==> src/rtl/spike_count_classifier_pkg.sv <==
// Shared types and width helpers for the spike count classifier.
// Holds the FSM encoding and the clog2-based width function.
package spike_count_classifier_pkg;

  typedef enum logic [1:0] {
    IDLE   = 2'd0,
    COUNT  = 2'd1,
    ARGMAX = 2'd2,
    DONE   = 2'd3
  } state_t;

  // clog2 with a floor of one bit
  function automatic int width_of(input int n);
    return (n <= 2) ? 1 : $clog2(n);
  endfunction

endpackage

==> src/rtl/spike_count_classifier_sat.sv <==
// Per-lane saturating spike counter.
// Synchronous clear wins over increment; holds at all-ones.
module sat_counter #(
  parameter int WIDTH = 8
) (
  input  logic             clk,
  input  logic             clear,
  input  logic             inc,
  output logic [WIDTH-1:0] count
);

  always_ff @(posedge clk) begin
    if (clear) begin
      count <= '0;
    end else if (inc && (count != {WIDTH{1'b1}})) begin
      count <= count + WIDTH'(1);
    end
  end

endmodule

==> src/rtl/spike_count_classifier.sv <==
// Counts output-layer spikes over a fixed window, then picks the
// busiest lane with a one-lane-per-cycle sequential argmax.
module spike_count_classifier
  import spike_count_classifier_pkg::*;
#(
  parameter int NUM_OUTPUTS = 10,
  parameter int WINDOW      = 100,
  parameter int COUNT_WIDTH = 8,
  localparam int LW         = width_of(NUM_OUTPUTS)
) (
  input  logic                   clk,
  input  logic                   rst,
  input  logic                   start,
  input  logic [NUM_OUTPUTS-1:0] spike_in,
  output logic                   busy,
  output logic                   label_valid,
  output logic [LW-1:0]          label,
  output logic [COUNT_WIDTH-1:0] max_count,
  output logic                   no_spike
);

  localparam int WW = width_of(WINDOW + 1);
  localparam logic [WW-1:0] WIN_LAST = WW'(WINDOW - 1);
  localparam logic [LW-1:0] LANE_LAST = LW'(NUM_OUTPUTS - 1);

  state_t                 state;
  logic [WW-1:0]          win_cnt;
  logic [LW-1:0]          scan_idx;
  logic [LW-1:0]          best_idx;
  logic [COUNT_WIDTH-1:0] best_cnt;
  logic [COUNT_WIDTH-1:0] sel_cnt;
  logic                   lane_clear;
  logic [COUNT_WIDTH-1:0] lane_cnt [NUM_OUTPUTS];

  assign lane_clear = rst || ((state == IDLE) && start);

  genvar g;
  generate
    for (g = 0; g < NUM_OUTPUTS; g++) begin : g_lane
      sat_counter #(
        .WIDTH (COUNT_WIDTH)
      ) u_cnt (
        .clk   (clk),
        .clear (lane_clear),
        .inc   ((state == COUNT) && spike_in[g]),
        .count (lane_cnt[g])
      );
    end
  endgenerate

  // single comparator walks the lanes; no parallel max tree
  assign sel_cnt = lane_cnt[scan_idx];

  always_ff @(posedge clk) begin
    if (rst) begin
      state       <= IDLE;
      win_cnt     <= '0;
      scan_idx    <= '0;
      best_idx    <= '0;
      best_cnt    <= '0;
      busy        <= 1'b0;
      label_valid <= 1'b0;
      label       <= '0;
      max_count   <= '0;
      no_spike    <= 1'b0;
    end else begin
      label_valid <= 1'b0;
      unique case (state)
        IDLE: begin
          if (start) begin
            state   <= COUNT;
            win_cnt <= '0;
            busy    <= 1'b1;
          end
        end
        COUNT: begin
          win_cnt <= win_cnt + WW'(1);
          if (win_cnt == WIN_LAST) begin
            state    <= ARGMAX;
            scan_idx <= '0;
            best_idx <= '0;
            best_cnt <= '0;
          end
        end
        ARGMAX: begin
          if (sel_cnt > best_cnt) begin
            best_cnt <= sel_cnt;
            best_idx <= scan_idx;
          end
          scan_idx <= scan_idx + LW'(1);
          if (scan_idx == LANE_LAST) begin
            state <= DONE;
          end
        end
        DONE: begin
          label_valid <= 1'b1;
          label       <= best_idx;
          max_count   <= best_cnt;
          no_spike    <= (best_cnt == '0);
          busy        <= 1'b0;
          state       <= IDLE;
        end
        default: state <= IDLE;
      endcase
    end
  end

endmodule

==> config.mk <==
export PLATFORM = asap7
export DESIGN_NAME = spike_count_classifier
export DESIGN_NICKNAME = d
export VERILOG_FILES = /design/src/rtl/spike_count_classifier_pkg.sv /design/src/rtl/spike_count_classifier_sat.sv /design/src/rtl/spike_count_classifier.sv
export SDC_FILE = /design/constraint.sdc
export NUM_CORES = 1
export LEC_CHECK = 0
export ABC_AREA = 1
export CAP_MARGIN = 0
export CELL_PAD_IN_SITES_DETAIL_PLACEMENT = 0
export CELL_PAD_IN_SITES_GLOBAL_PLACEMENT = 1
export CORE_AREA = 1 1 17.5 17.7
export CORNER = BC
export CTS_CLUSTER_SIZE = 25
export DETAILED_ROUTE_END_ITERATION = 8
export DIE_AREA = 0 0 18.5 18.7
export DONT_BUFFER_PORTS = 1
export HOLD_SLACK_MARGIN = 2.0
export PLACE_DENSITY_LB_ADDON = 0.12
export SYNTH_ARGS = -nofsm -noshare
export SYNTH_HDL_FRONTEND = slang
export SYNTH_SLANG_ARGS = --single-unit
export TNS_END_PERCENT = 1
==> constraint.sdc <==
# times in ps, capacitances in fF
create_clock -name clk -period 538 [get_ports clk]
set_input_delay 107.6 -clock clk [delete_from_list [all_inputs] [get_ports clk]]
set_output_delay 107.6 -clock clk [all_outputs]
set_load 3 [all_outputs]
== Word level (Yosys, flattened, before mapping) ==
Cells that the tools add are included.

* Bits in registers: 120
* Input port bits: 13
* Output and inout port bits: 15
* Logic and storage cells: 105

* Add/subtract/negate cells: 12
* $lt $le $gt $ge: 2
* Eq/ne operators: 19
* Muxes and demuxes: 19
* Bitwise operators: 1
* Reductions and logical operators: 32

{| class="wikitable"
|+ Operator list
! cell !! count
|-
| $add 8x1->8 const B || 10
|-
| $ne 8x8->1 const B || 10
|-
| $bmux 8 s4 || 1
|-
| $mux 8 || 4
|-
| $logic_and 1x1->1 || 21
|-
| $pmux 4 s2 || 2
|-
| $pmux 8 s2 || 1
|-
| $pmux 7 s2 || 1
|-
| $gt 8x8->1 || 1
|-
| $logic_not 8->1 || 1
|-
| $mux 4 || 2
|-
| $pmux 2 s4 || 1
|-
| $add 7x1->7 const B || 1
|-
| $eq 7x7->1 const B || 1
|-
| $mux 7 || 1
|-
| $mux 2 || 3
|-
| $ne 2x2->1 const B || 3
|-
| $reduce_and 2->1 || 3
|-
| $reduce_and 3->1 || 2
|-
| $reduce_bool 2->1 || 3
|-
| $ge 5x5->1 const B || 1
|-
| $not 4->5 || 1
|-
| $add 4x1->4 const B || 1
|-
| $eq 2x2->1 const B || 2
|-
| 7 further kinds || 8
|}

== Longest topological paths before layout ==
Gate-level depths: netlist of the first run.

* Word-level depth: 7
* Mapped depth: 16
* Depth with buffers taken out: 14

== Hierarchy ==
A second synthesis of the first run with hierarchy kept.

* Cell total of the unflattened synthesis: 1,147
* Area, all modules: 131.862 um2

{| class="wikitable"
|+ Modules (own cells, without submodules)
! module !! instances !! cells an instance !! area an instance (um2) !! seq. area each (um2)
|-
| sat_counter || 10 || 61 || 7.392 || 2.333
|-
| spike_count_classifier || 1 || 537 || 57.941 || 11.664
|}

== Worst setup path before layout of the first run ==
No wires, ideal clock.

* Path kind: reg2reg
* From: register scan_idx[0]
* To: register best_cnt[4]
* Library setup time: 15.4 ps
* Arrival time: 257.9 ps
* Data required time: 522.6 ps
* Path slack: 264.8 ps
* Cell stages (with the launch flop): 15
* Buffers on the path: 3
* Clock period less this slack: 273.2 ps
* Path through: DFFHQNx1 > BUFx6f > BUFx12f > NAND2x1 > AO21x1 > AND3x1 > OAI21x1 > XOR2x2 > NOR2x1 > NAND2x1 > OAI21x1 > OAI21x1 > BUFx6f > OAI21x1 > NOR2x2

* Cells in the longest elaborated chain, start to end: 7
* Elaborated cells on any way between the ends: 9
* Those cells by class: order compare (1); eq/ne (1); mux (5); bitwise (1); reduce/logical (1)

{| class="wikitable"
|+ RTL lines
! element !! line !! RTL
|-
| start, declared || spike_count_classifier.sv:28 || <nowiki>logic [LW-1:0] scan_idx;</nowiki>
|-
| start signal, assigned || spike_count_classifier.sv:90 || <nowiki>scan_idx <= scan_idx + LW'(1);</nowiki>
|-
| $not 4->5 (implied by the code) (*) || spike_count_classifier.sv:52 || <nowiki>assign sel_cnt = lane_cnt[scan_idx];</nowiki>
|-
| $bmux 8 s4 (*) || spike_count_classifier.sv:52 ||
|-
| $mux 8 (implied by the code) (*) (2 in series) || spike_count_classifier.sv:52 ||
|-
| $gt 8x8->1 || spike_count_classifier.sv:86 || <nowiki>if (sel_cnt > best_cnt) begin</nowiki>
|-
| $ne 2x2->1 (no source line) || -- ||
|-
| $reduce_and 3->1 (no source line) || -- ||
|-
| end signal, assigned || spike_count_classifier.sv:87 || <nowiki>best_cnt <= sel_cnt;</nowiki>
|-
| end, declared || spike_count_classifier.sv:30 || <nowiki>logic [COUNT_WIDTH-1:0] best_cnt;</nowiki>
|}

Every way passes the cells marked *; elsewhere a longest branch is shown, timed or not. The select of a mux whose other input is x is not followed.
A chain may end at the register's enable or synchronous reset.

== Worst setup path after layout of the first run ==
* From: register scan_idx[0]
* To: register best_idx[2]

* Cells in the longest elaborated chain, start to end: 7

{| class="wikitable"
|+ RTL lines
! element !! line !! RTL
|-
| $not 4->5 (implied by the code) || spike_count_classifier.sv:52 ||
|-
| $bmux 8 s4 || spike_count_classifier.sv:52 ||
|-
| $mux 8 (implied by the code) (2 in series) || spike_count_classifier.sv:52 ||
|-
| $gt 8x8->1 || spike_count_classifier.sv:86 ||
|-
| $ne 2x2->1 (no source line) || -- ||
|-
| $reduce_and 3->1 (no source line) || -- ||
|-
| end signal, assigned || spike_count_classifier.sv:88 || <nowiki>best_idx <= scan_idx;</nowiki>
|-
| end, declared || spike_count_classifier.sv:29 || <nowiki>logic [LW-1:0] best_idx;</nowiki>
|}

No other way between the ends. The select of a mux whose other input is x is not followed.

==> results of run 1 <==
[power groups by stage]
stage / logic, mW / registers [mW] / clock network (mW)
after global placement: 0.0326 / 0.353 / 0
after CTS: 0.0330 / 0.343 / 0.481
after detailed placement: 0.0330 / 0.353 / 0
final: 0.0327 / 0.343 / 0.476
after global routing: 0.0344 / 0.342 / 0.492
after floorplan: 0.0308 / 0.352 / 0
[worst reg2reg max path, stage by stage, from the launching register on]
cell and delay (ps):
DFFHQNx1 84, INVx3 58, NOR2x1 50, NAND2x1 11
NAND2x1 13, OAI21x1 9, OAI21x1 22, XOR2x2 28
NAND2x2 12, INVx1 8, NAND2x1 9, OAI21x1 8
OAI21x1 67, OAI21x1 24, NOR2x2 10
[stage by stage]
step	instance area [sq um]	setup WS (ps)	cells	total power, mW
final	113	114	1042	0.851
after global routing	113	96.3	1042	0.869
after CTS	113	120	1042	0.857
after detailed placement	107	120	1011	0.386
after global placement	107	122	1011	0.386
after floorplan	107	265	924	0.383
[final timing paths]
path | from | slack [ps] | end | cells past startpoint
max | scan_idx[0] | 114 | best_idx[2] | 14
min | g_lane[5].u_cnt.count[4] | 36 | g_lane[5].u_cnt.count[4] | 1
max reg2reg | scan_idx[0] | 114 | best_idx[2] | 14
min reg2reg | g_lane[5].u_cnt.count[4] | 36 | g_lane[5].u_cnt.count[4] | 1
[logic make-up after synthesis]
group           after synthesis
compound gates              237
simple gates                365
flops                       120
xor+xnor                      6
buf+inv                     196
[state kept, by name, indices dropped and copies added (netlist names)]
name / count
no_spike: 1
best_idx: 4
scan_idx: 4
label: 4
g_lane.u_cnt.count: 80
busy: 1
best_cnt: 8
win_cnt: 7
state: 2
max_count: 8
label_valid: 1
[cell usage after synthesis, drive strengths merged (5+ instances only)]
cell    instances  area, sq um
OA211          32         3.73
OAI21          57         6.65
AOI211          8         1.40
NAND3           8         1.28
AO21           47         4.11
INV           155         6.87
OA21           46         4.69
NOR2           97         8.95
NAND2         122         10.8
AOI221          5         1.02
BUF            41         3.94
XOR2            6        0.962
DFFHQN        120         35.0
AOI21          38         4.43
AND2           60         5.25
AND3           66         5.77
[layer usage]
metal  track usage [%]  wire length, microns  vias up  part of all wire (%)
M1                   -                     -     2943                     -
M2                18.1                   954     3968                    44
M3                16.0                  1070      236                    49
M4                2.14                   116       28                   5.4
M5                1.43                    26        0                   1.2
M6                   0                     0        0                     0
M7                   0                     0        -                     0
[layout make-up]
cell class	count	area [sq um]
multi-input combinational	608	60.9
clock buffer	26	5.92
sequential	120	35.0
clock inverter	5	0.437
fill	1392	158
tap	122	3.56
inverter	155	6.87
timing repair buffer	6	0.525
==> results.tsv, run 1 <==
stage	metric	value	unit
sta	Final Setup Violations	0	
logic_synthesis	simple-gate share of the synthesized area	31.3	%
sta	RSZ-0062 raised after global routing	false	
worst_setup_path	CP bufs+invs	2	
route	routed via count	7175	
pwr	Comb pwr share	3.8	%
worst_setup_path	critical path fanouts, max	36	
logic_synthesis	largest family of logic cells by synthesized area	simple AND/OR/NAND/NOR gates	
sta	Hold WS	36.4	ps
pwr	Clock power frac	55.9	%
sta	Tcrit/Tclk final	78.9	%
logic_synthesis	post-synthesis xor/xnor area fraction	0.902	%
sta	Fmax	2360	MHz
logic_synthesis	Mapped Nets	937	
clock_network	CTS tree	built	
worst_setup_path	element type at the critical path end	register	
global_route	vias in the first global route	6651	
global_route	GRT Residual Overflow	0	
status	status	complete, no violations	
sta	Slew Limit Headroom	28.4	%
placed_design	Placer Congestion	0.562	
run	Max Cap Viol	0	
logic_synthesis	Mapped Area	107	sq um
die	Die Y	18.7	microns
worst_setup_path	critical path, cell by cell	INVx3 -> NOR2x1 -> NAND2x1 -> NAND2x1 -> OAI21x1 -> OAI21x1 -> XOR2x2 -> NAND2x2 -> INVx1 -> NAND2x1 -> OAI21x1 -> OAI21x1 -> OAI21x1 -> NOR2x2	
final_layout	diodes inserted	0	
route	DRT Pass-1 Iters	3	
placed_design	IO buf count	0	
clock_network	clock root buffer master	BUFx4	
die	core area	271	sq um
logic_synthesis	#FFs+latches synth	120	
sta	max-slew violation count	0	
clock_network	Max clock buf depth	2	
worst_setup_path	Crit path arrival time	476	ps
pwr	sw frac	21.1	%
sta	Final TNS setup	0	ps
worst_setup_path	CP dominant cell by count	OAI21x1	
pwr	Sequential Power Share	40.3	%
worst_setup_path	Top Family by Delay on Critical Path	compound AO/OA/AOI/OAI gates	
placed_design	HPWL after detailed placement	1610	microns
final_layout	commonest non-fill, non-tap cells in the layout	150 x INVx1, 120 x NAND2x1, 120 x DFFHQNx1	
route	via/cell ratio	6.89	
sta	Setup Skew	5.80	ps
pwr	leakage power	76.0	nW
logic_synthesis	post-synthesis cell count	924	
logic_synthesis	Compound-Gate Fraction of Synth Area	24.8	%
final_layout	leading cell type in the layout, fill and taps excluded	INVx1	
worst_setup_path	critical path required time	589	ps
final_layout	Area Overhead vs Synth	6.10	%
global_route	global-route wire length before repair	3400	microns
clock_network	hold_buf cts	0	
clock_network	worst-skew pair later-pin latency	64	ps
die	die width	18.5	microns
clock_network	Reg clk slew, reported paths	11	ps
die	num rows	61	
clock_network	Post-CTS Resized	0	
route	drt initial violations	111	
logic_synthesis	top_reg_cell synth	DFFHQNx1	
min_path	Worst Hold Class	reg2reg	
logic_synthesis	Synth cell types	31	
final_layout	final net count	921	
route	residual DRC count	0	
sta	Hold Vio Cnt, Final	0	
global_route	total track usage	7.77	%
worst_setup_path	Worst path slowest cell	DFFHQNx1	
route	Final ANT Viol Nets	0	
logic_synthesis	synthesized area per cell	0.115	sq um
worst_setup_path	Crit Path Class	reg2reg	
logic_synthesis	register area share after synthesis	32.8	%
sta	Worst Max-Slew Pin Slew	229	ps
die	Initial Util	39.3	%
die	die area	346	sq um
global_route	largest net degree at the start of global routing	48	
clock_network	clock sinks	120	
clock_network	# Post-CTS Setup Buffers	0	
worst_setup_path	CP peak stage delay	84	ps
logic_synthesis	Yosys warning count	1	
sta	min Tclk post-route	424	ps
route	routed wire length	2170	microns
route	drt wl/cell	2.08	microns
pwr	peak supply drop	3580	uV
clock_network	CTS buffer count	17	
die	I/O Pins	28	
clock_network	H-tree levels	4	
logic_synthesis	adder-cell share of the synthesized area	0	%
pwr	Pwr Density	7520	nW/um^2
worst_setup_path	CP startpoint kind	register	
final_layout	final core utilization	41.7	%
pwr	Internal Power	672	uW
logic_synthesis	post-synthesis async set-or-reset flop share	0	%
final_layout	share of cells above drive strength 1	21.6	%
pwr	Sw Pwr	179	uW
Power figures use the tool's default switching activity.
==> run 2, diff against run 1 <==
==> constraint.sdc (replaced) <==
# times in ps, capacitances in fF
create_clock -name clk -period 340 [get_ports clk]
set_input_delay 68 -clock clk [delete_from_list [all_inputs] [get_ports clk]]
set_output_delay 68 -clock clk [all_outputs]
set_load 3 [all_outputs]
==> run 2 against run 1 <==
Net effect: via count shrank 1.7%; largest power group unchanged; sequential cell count is the same; utilization grew 0.48 points; global-route usage shrank 0.050 points; sequential share of layout area shrank 0.35 points; critical endpoint is now best_idx[0].
==> results.tsv, run 2 (same netlist as run 1, synthesis figures left out) <==
stage	metric	value	unit
final_layout	final net count	934	
clock_network	clock sinks	120	
final_layout	Largest Register	g_lane.u_cnt.count	
clock_network	worst-skew pair later-pin latency	63	ps
pwr	peak supply drop	3970	uV
min_path	Worst Hold Class	in2reg	
worst_setup_path	critical path fanouts, max	29	
clock_network	H-tree levels	4	
sta	Hold Vio Cnt, Final	0	
final_layout	commonest non-fill, non-tap cells in the layout	150 x INVx1, 120 x NAND2x1, 120 x DFFHQNx1	
route	residual DRC count	0	
final_layout	final core utilization	42.2	%
global_route	total track usage	7.72	%
run	Max Cap Viol	0	
clock_network	clock root buffer master	BUFx4	
sta	Slew Limit Headroom	45.7	%
route	routed wire length	2130	microns
sta	Tcrit/Tclk final	95.8	%
status	status	complete, no violations	
worst_setup_path	CP startpoint kind	register	
clock_network	Reg clk slew, reported paths	13	ps
die	num rows	61	
worst_setup_path	RR Startpoint	scan_idx[0]	
worst_setup_path	critical path required time	391	ps
route	M3 wire length	1010	microns
sta	Hold WS	14.2	ps
min_path	hold_sp	rst	
global_route	GRT Residual Overflow	0	
min_path	hold path depth	2	
final_layout	filler cell count	1373	
sta	min Tclk post-route	326	ps
placed_design	placed cell areas	108	sq um
die	die width	18.5	microns
global_route	global-route wire length before repair	3380	microns
route	via/cell ratio	6.68	
final_layout	leading cell type in the layout, fill and taps excluded	INVx1	
global_route	largest net degree at the start of global routing	47	
route	M2 WL	967	microns
min_path	hold endpoint	state[1]	
clock_network	Post-CTS Resized	0	
placed_design	IO buf count	0	
route	routed via count	7055	
worst_setup_path	Crit Path Class	reg2reg	
placed_design	Placer Congestion	0.574	
worst_setup_path	Reg2Reg Depth	14	
route	drt initial violations	147	
final_layout	share of cells above drive strength 1	22.8	%
pwr	leakage power	77.7	nW
pwr	Pwr Density	11700	nW/um^2
final_layout	Area Overhead vs Synth	7.31	%
die	core area	271	sq um
final_layout	diodes inserted	0	
worst_setup_path	Reg-to-Reg End	best_idx[0]	
final_layout	max reg flops	80	
clock_network	Max clock buf depth	2	
route	Final ANT Viol Nets	0	
global_route	vias in the first global route	6663	
sta	Worst Max-Slew Pin Slew	174	ps
route	DRT Pass-1 Iters	3	
die	Die Y	18.7	microns
sta	Setup Skew	4.00	ps
die	I/O Pins	28	
sta	RSZ-0062 raised after global routing	false	
route	WL M4	107	microns
worst_setup_path	element type at the critical path end	register	
placed_design	HPWL after detailed placement	1610	microns
sta	max-slew violation count	0	
final_layout	post-route design area	114	sq um
die	Initial Util	39.3	%
worst_setup_path	FF-to-FF setup slack	14	ps
sta	Fmax	3070	MHz
final_layout	Largest regs	g_lane.u_cnt.count (80), best_cnt (8), max_count (8)	
worst_setup_path	Crit path arrival time	377	ps
clock_network	CTS buffer count	17	
sta	Final Setup Violations	0	
die	die area	346	sq um
clock_network	CTS tree	built	
sta	Final TNS setup	0	ps
route	drt wl/cell	2.02	microns
==> run 2: area by class of cell <==
type | instances | area [sq um] | area share [%]
well taps | 122 | 3.56 | 3.11
clock buffers | 24 | 5.58 | 4.88
flip-flops and latches | 120 | 35.0 | 30.6
multi-input cells | 608 | 60.9 | 53.2
inverters | 155 | 6.87 | 6.00
clock inverters | 8 | 0.773 | 0.675
repair buffers | 19 | 1.82 | 1.59
==> run 2: worst max path at each step <==
stage,start,end,cells after the start
2_1_floorplan,scan_idx[0],best_cnt[4],14
3_3_place_gp,scan_idx[0],best_idx[2],14
3_5_place_dp,scan_idx[0],best_idx[1],14
4_1_cts,scan_idx[0],best_idx[0],14
5_1_grt,scan_idx[0],best_idx[0],14
6_report,scan_idx[0],best_idx[0],14
==> run 2: report_power, final <==
| part | internal [mW] | leakage, nW | switching [mW] |
|---|---|---|---|
| logic | 0.0191 | 51.9 | 0.0327 |
| clock network | 0.484 | 6.04 | 0.263 |
| registers | 0.538 | 19.8 | 0.00412 |
==> run 2: routing by layer <==
layer	share of wire, %	GRT usage (%)	vias to the layer above
M6	0	0	0
M2	45	18.5	3867
M1	-	-	2970
M5	2.1	2.22	0
M3	47	15.0	182
M7	0	0	-
M4	5.0	1.93	36
==> run 2: what timing repair did <==
item,4_1_cts,5_1_grt
hold endpoints to repair,1,0
hold buffers,1,0
endpoints found under the setup margin,0,0
setup buffers,0,0
==> run 2: per-stage QoR <==
step | total power [mW] | cells | worst slack, ps
global route | 1.37 | 1056 | 2.29
CTS | 1.35 | 1056 | 18.7
detailed placement | 0.611 | 1023 | 18.2
finish | 1.34 | 1056 | 14.3
floorplan | 0.606 | 924 | 66.8
global placement | 0.610 | 1023 | 23.0
==> run 2: critical path: stages (launching register included) <==
cell and delay [ps]:
DFFHQNx1 53, BUFx3 43, AND2x2 28, AOI211x1 12, OAI21x1 10, OAI21x1 18, XOR2x2 30, NAND2x2 9
INVx1 8, NAND2x1 8, OAI21x1 10, OAI21x1 8, BUFx3 29, AND2x2 28, NOR2x2 7
==> run 3, diff against run 2 <==
--- a/config.mk
+++ b/config.mk
@@ -9,14 +9,14 @@
 export CAP_MARGIN = 0
 export CELL_PAD_IN_SITES_DETAIL_PLACEMENT = 0
 export CELL_PAD_IN_SITES_GLOBAL_PLACEMENT = 1
-export CORE_AREA = 1 1 17.5 17.7
+export CORE_AREA = 1 1 16.5 16.7
 export CORNER = BC
 export CTS_CLUSTER_SIZE = 25
 export DETAILED_ROUTE_END_ITERATION = 8
-export DIE_AREA = 0 0 18.5 18.7
+export DIE_AREA = 0 0 17.5 17.7
 export DONT_BUFFER_PORTS = 1
 export HOLD_SLACK_MARGIN = 2.0
-export PLACE_DENSITY_LB_ADDON = 0.12
+export PLACE_DENSITY_LB_ADDON = 0.25
 export SYNTH_ARGS = -nofsm -noshare
 export SYNTH_HDL_FRONTEND = slang
 export SYNTH_SLANG_ARGS = --single-unit
==> run 3 against run 2 <==
Net effect: global-route usage grew 0.23 points; cell count decreased by 0.95%; critical path depth unchanged; critical path type unchanged; largest cell class unchanged.
==> results.tsv, run 3 (same netlist as run 1, synthesis figures left out) <==
stage	metric	value	unit
die	die width	17.5	microns
sta	Slew Limit Headroom	62.0	%
clock_network	Max clock buf depth	2	
clock_network	worst-skew pair later-pin latency	64	ps
clock_network	clock root buffer master	BUFx4	
sta	Final Setup Violations	0	
placed_design	HPWL after detailed placement	1510	microns
route	Final ANT Viol Nets	0	
final_layout	Largest regs	g_lane.u_cnt.count (80), best_cnt (8), max_count (8)	
sta	min Tclk post-route	315	ps
worst_setup_path	element type at the critical path end	register	
worst_setup_path	Crit Path Class	reg2reg	
final_layout	final net count	932	
sta	Worst Max-Slew Pin Slew	122	ps
sta	fin worst setup slack	24.9	ps
clock_network	# Post-CTS Setup Buffers	0	
sta	Fmax	3170	MHz
placed_design	IO buf count	0	
pwr	Comb pwr share	4.1	%
sta	Hold Vio Cnt, Final	0	
min_path	Worst Hold Class	in2reg	
global_route	GRT Residual Overflow	0	
route	DRT Pass-1 Iters	3	
pwr	Sw Pwr	297	uW
pwr	total power	1.28	mW
global_route	total track usage	7.95	%
route	routed via count	7102	
die	Initial Util	44.9	%
sta	Final TNS setup	0	ps
route	uppermost layer routed	M5	
status	status	complete, no violations	
worst_setup_path	CP startpoint kind	register	
worst_setup_path	critical path fanouts, max	25	
pwr	Pwr Density	11300	nW/um^2
pwr	Clock power frac	53.7	%
worst_setup_path	Crit path arrival time	374	ps
die	Die Y	17.7	microns
route	M3 wire length	941	microns
placed_design	pre-CTS setup slack	26.5	ps
global_route	global-route wire length before repair	3170	microns
final_layout	max reg flops	80	
worst_setup_path	critical path required time	399	ps
route	residual DRC count	0	
final_layout	diodes inserted	0	
final_layout	filler cell count	1297	
route	WL M4	102	microns
placed_design	Placer Congestion	0.559	
route	drt wl/cell	1.90	microns
sta	Setup Skew	5.03	ps
pwr	peak supply drop	4410	uV
die	num rows	57	
die	I/O Pins	28	
clock_network	Reg clk slew, reported paths	12	ps
route	M2 WL	915	microns
final_layout	Area Overhead vs Synth	6.49	%
die	core area	238	sq um
global_route	vias in the first global route	6424	
pwr	leakage power	77.0	nW
pwr	sw frac	23.2	%
clock_network	CTS buffer count	17	
clock_network	CTS tree	built	
clock_network	clock sinks	120	
route	routed wire length	1990	microns
global_route	largest net degree at the start of global routing	47	
run	Max Cap Viol	0	
final_layout	leading cell type in the layout, fill and taps excluded	INVx1	
sta	Tcrit/Tclk final	92.7	%
sta	RSZ-0062 raised after global routing	false	
final_layout	share of cells above drive strength 1	22.6	%
final_layout	Largest Register	g_lane.u_cnt.count	
sta	max-slew violation count	0	
final_layout	commonest non-fill, non-tap cells in the layout	150 x INVx1, 120 x NAND2x1, 120 x DFFHQNx1	
route	via/cell ratio	6.79	
die	die area	310	sq um
route	drt initial violations	143	
pwr	Sequential Power Share	42.2	%
clock_network	H-tree levels	4	
pwr	Internal Power	986	uW
run 3: cell count changes in the layout (fill, tap and decap cells not counted):
| cell | previous run | this run |
|---|---|---|
| BUFx3 | 15 | 12 |
| BUFx24 | 4 | 2 |
| BUFx12 | 1 | 2 |
| BUFx6f | 3 | 4 |
| INVx6 | 3 | 4 |
run 3: what timing repair did:
item	in CTS	in global routing
hold endpoints to repair	1	0
gates resized for setup	0	0
hold buffers	1	0
run 3: worst paths after layout:
check	to	depth (start not counted)	from	slack, ps
worst min-delay path	state[1]	2	rst	14
worst min register to register	g_lane[5].u_cnt.count[4]	1	g_lane[5].u_cnt.count[4]	37
worst max-delay path	best_cnt[6]	14	scan_idx[0]	25
worst max register to register	best_cnt[6]	14	scan_idx[0]	25
run 3: critical path, stage by stage (launching register included):
cell and delay (ps):
DFFHQNx1 53, BUFx3 41, NOR2x1 20, OAI21x1 14, AOI21x1 11, OAI21x1 28
NAND2x2 12, NAND2x1 11, AOI21x1 10, NAND3x1 15, OAI21x1 9, OAI21x1 10
BUFx3 31, AND2x2 22, NOR2x2 8
run 3: routing by layer:
layer	vias up	track usage [%]
M1	2966	-
M2	3889	19.8
M3	217	15.4
M4	30	1.87
M5	0	1.73
M6	0	0
M7	-	0
run 3: power groups by stage:
stage                     Clock (mW)  Sequential [mW]  Combinational [mW]
after global routing           0.714            0.542              0.0550
after CTS                      0.698            0.542              0.0524
after global placement             0            0.559              0.0520
after detailed placement           0            0.559              0.0519
final                          0.690            0.542              0.0520
after floorplan                    0            0.557              0.0487
run 3: through the flow:
stage | instances | util (%) | area (sq um) | hold WS, ps
2_1_floorplan | 924 | - | 107 | 35.1
4_1_cts | 1046 | 47.8 | 114 | 11.9
6_report | 1046 | 47.8 | 114 | 14.1
3_3_place_gp | 1013 | 45.3 | 108 | 36.5
3_5_place_dp | 1013 | 45.3 | 108 | 36.4
5_1_grt | 1046 | 47.8 | 114 | 10.9
run 3: area by class of cell:
type | count | area (sq um) | share of cell area (%)
multi-input cells | 608 | 60.9 | 53.6
flip-flops and latches | 120 | 35.0 | 30.8
inverters | 155 | 6.87 | 6.05
clock buffers | 23 | 4.94 | 4.35
well taps | 114 | 3.32 | 2.93
repair buffers | 17 | 1.71 | 1.50
clock inverters | 9 | 0.889 | 0.783
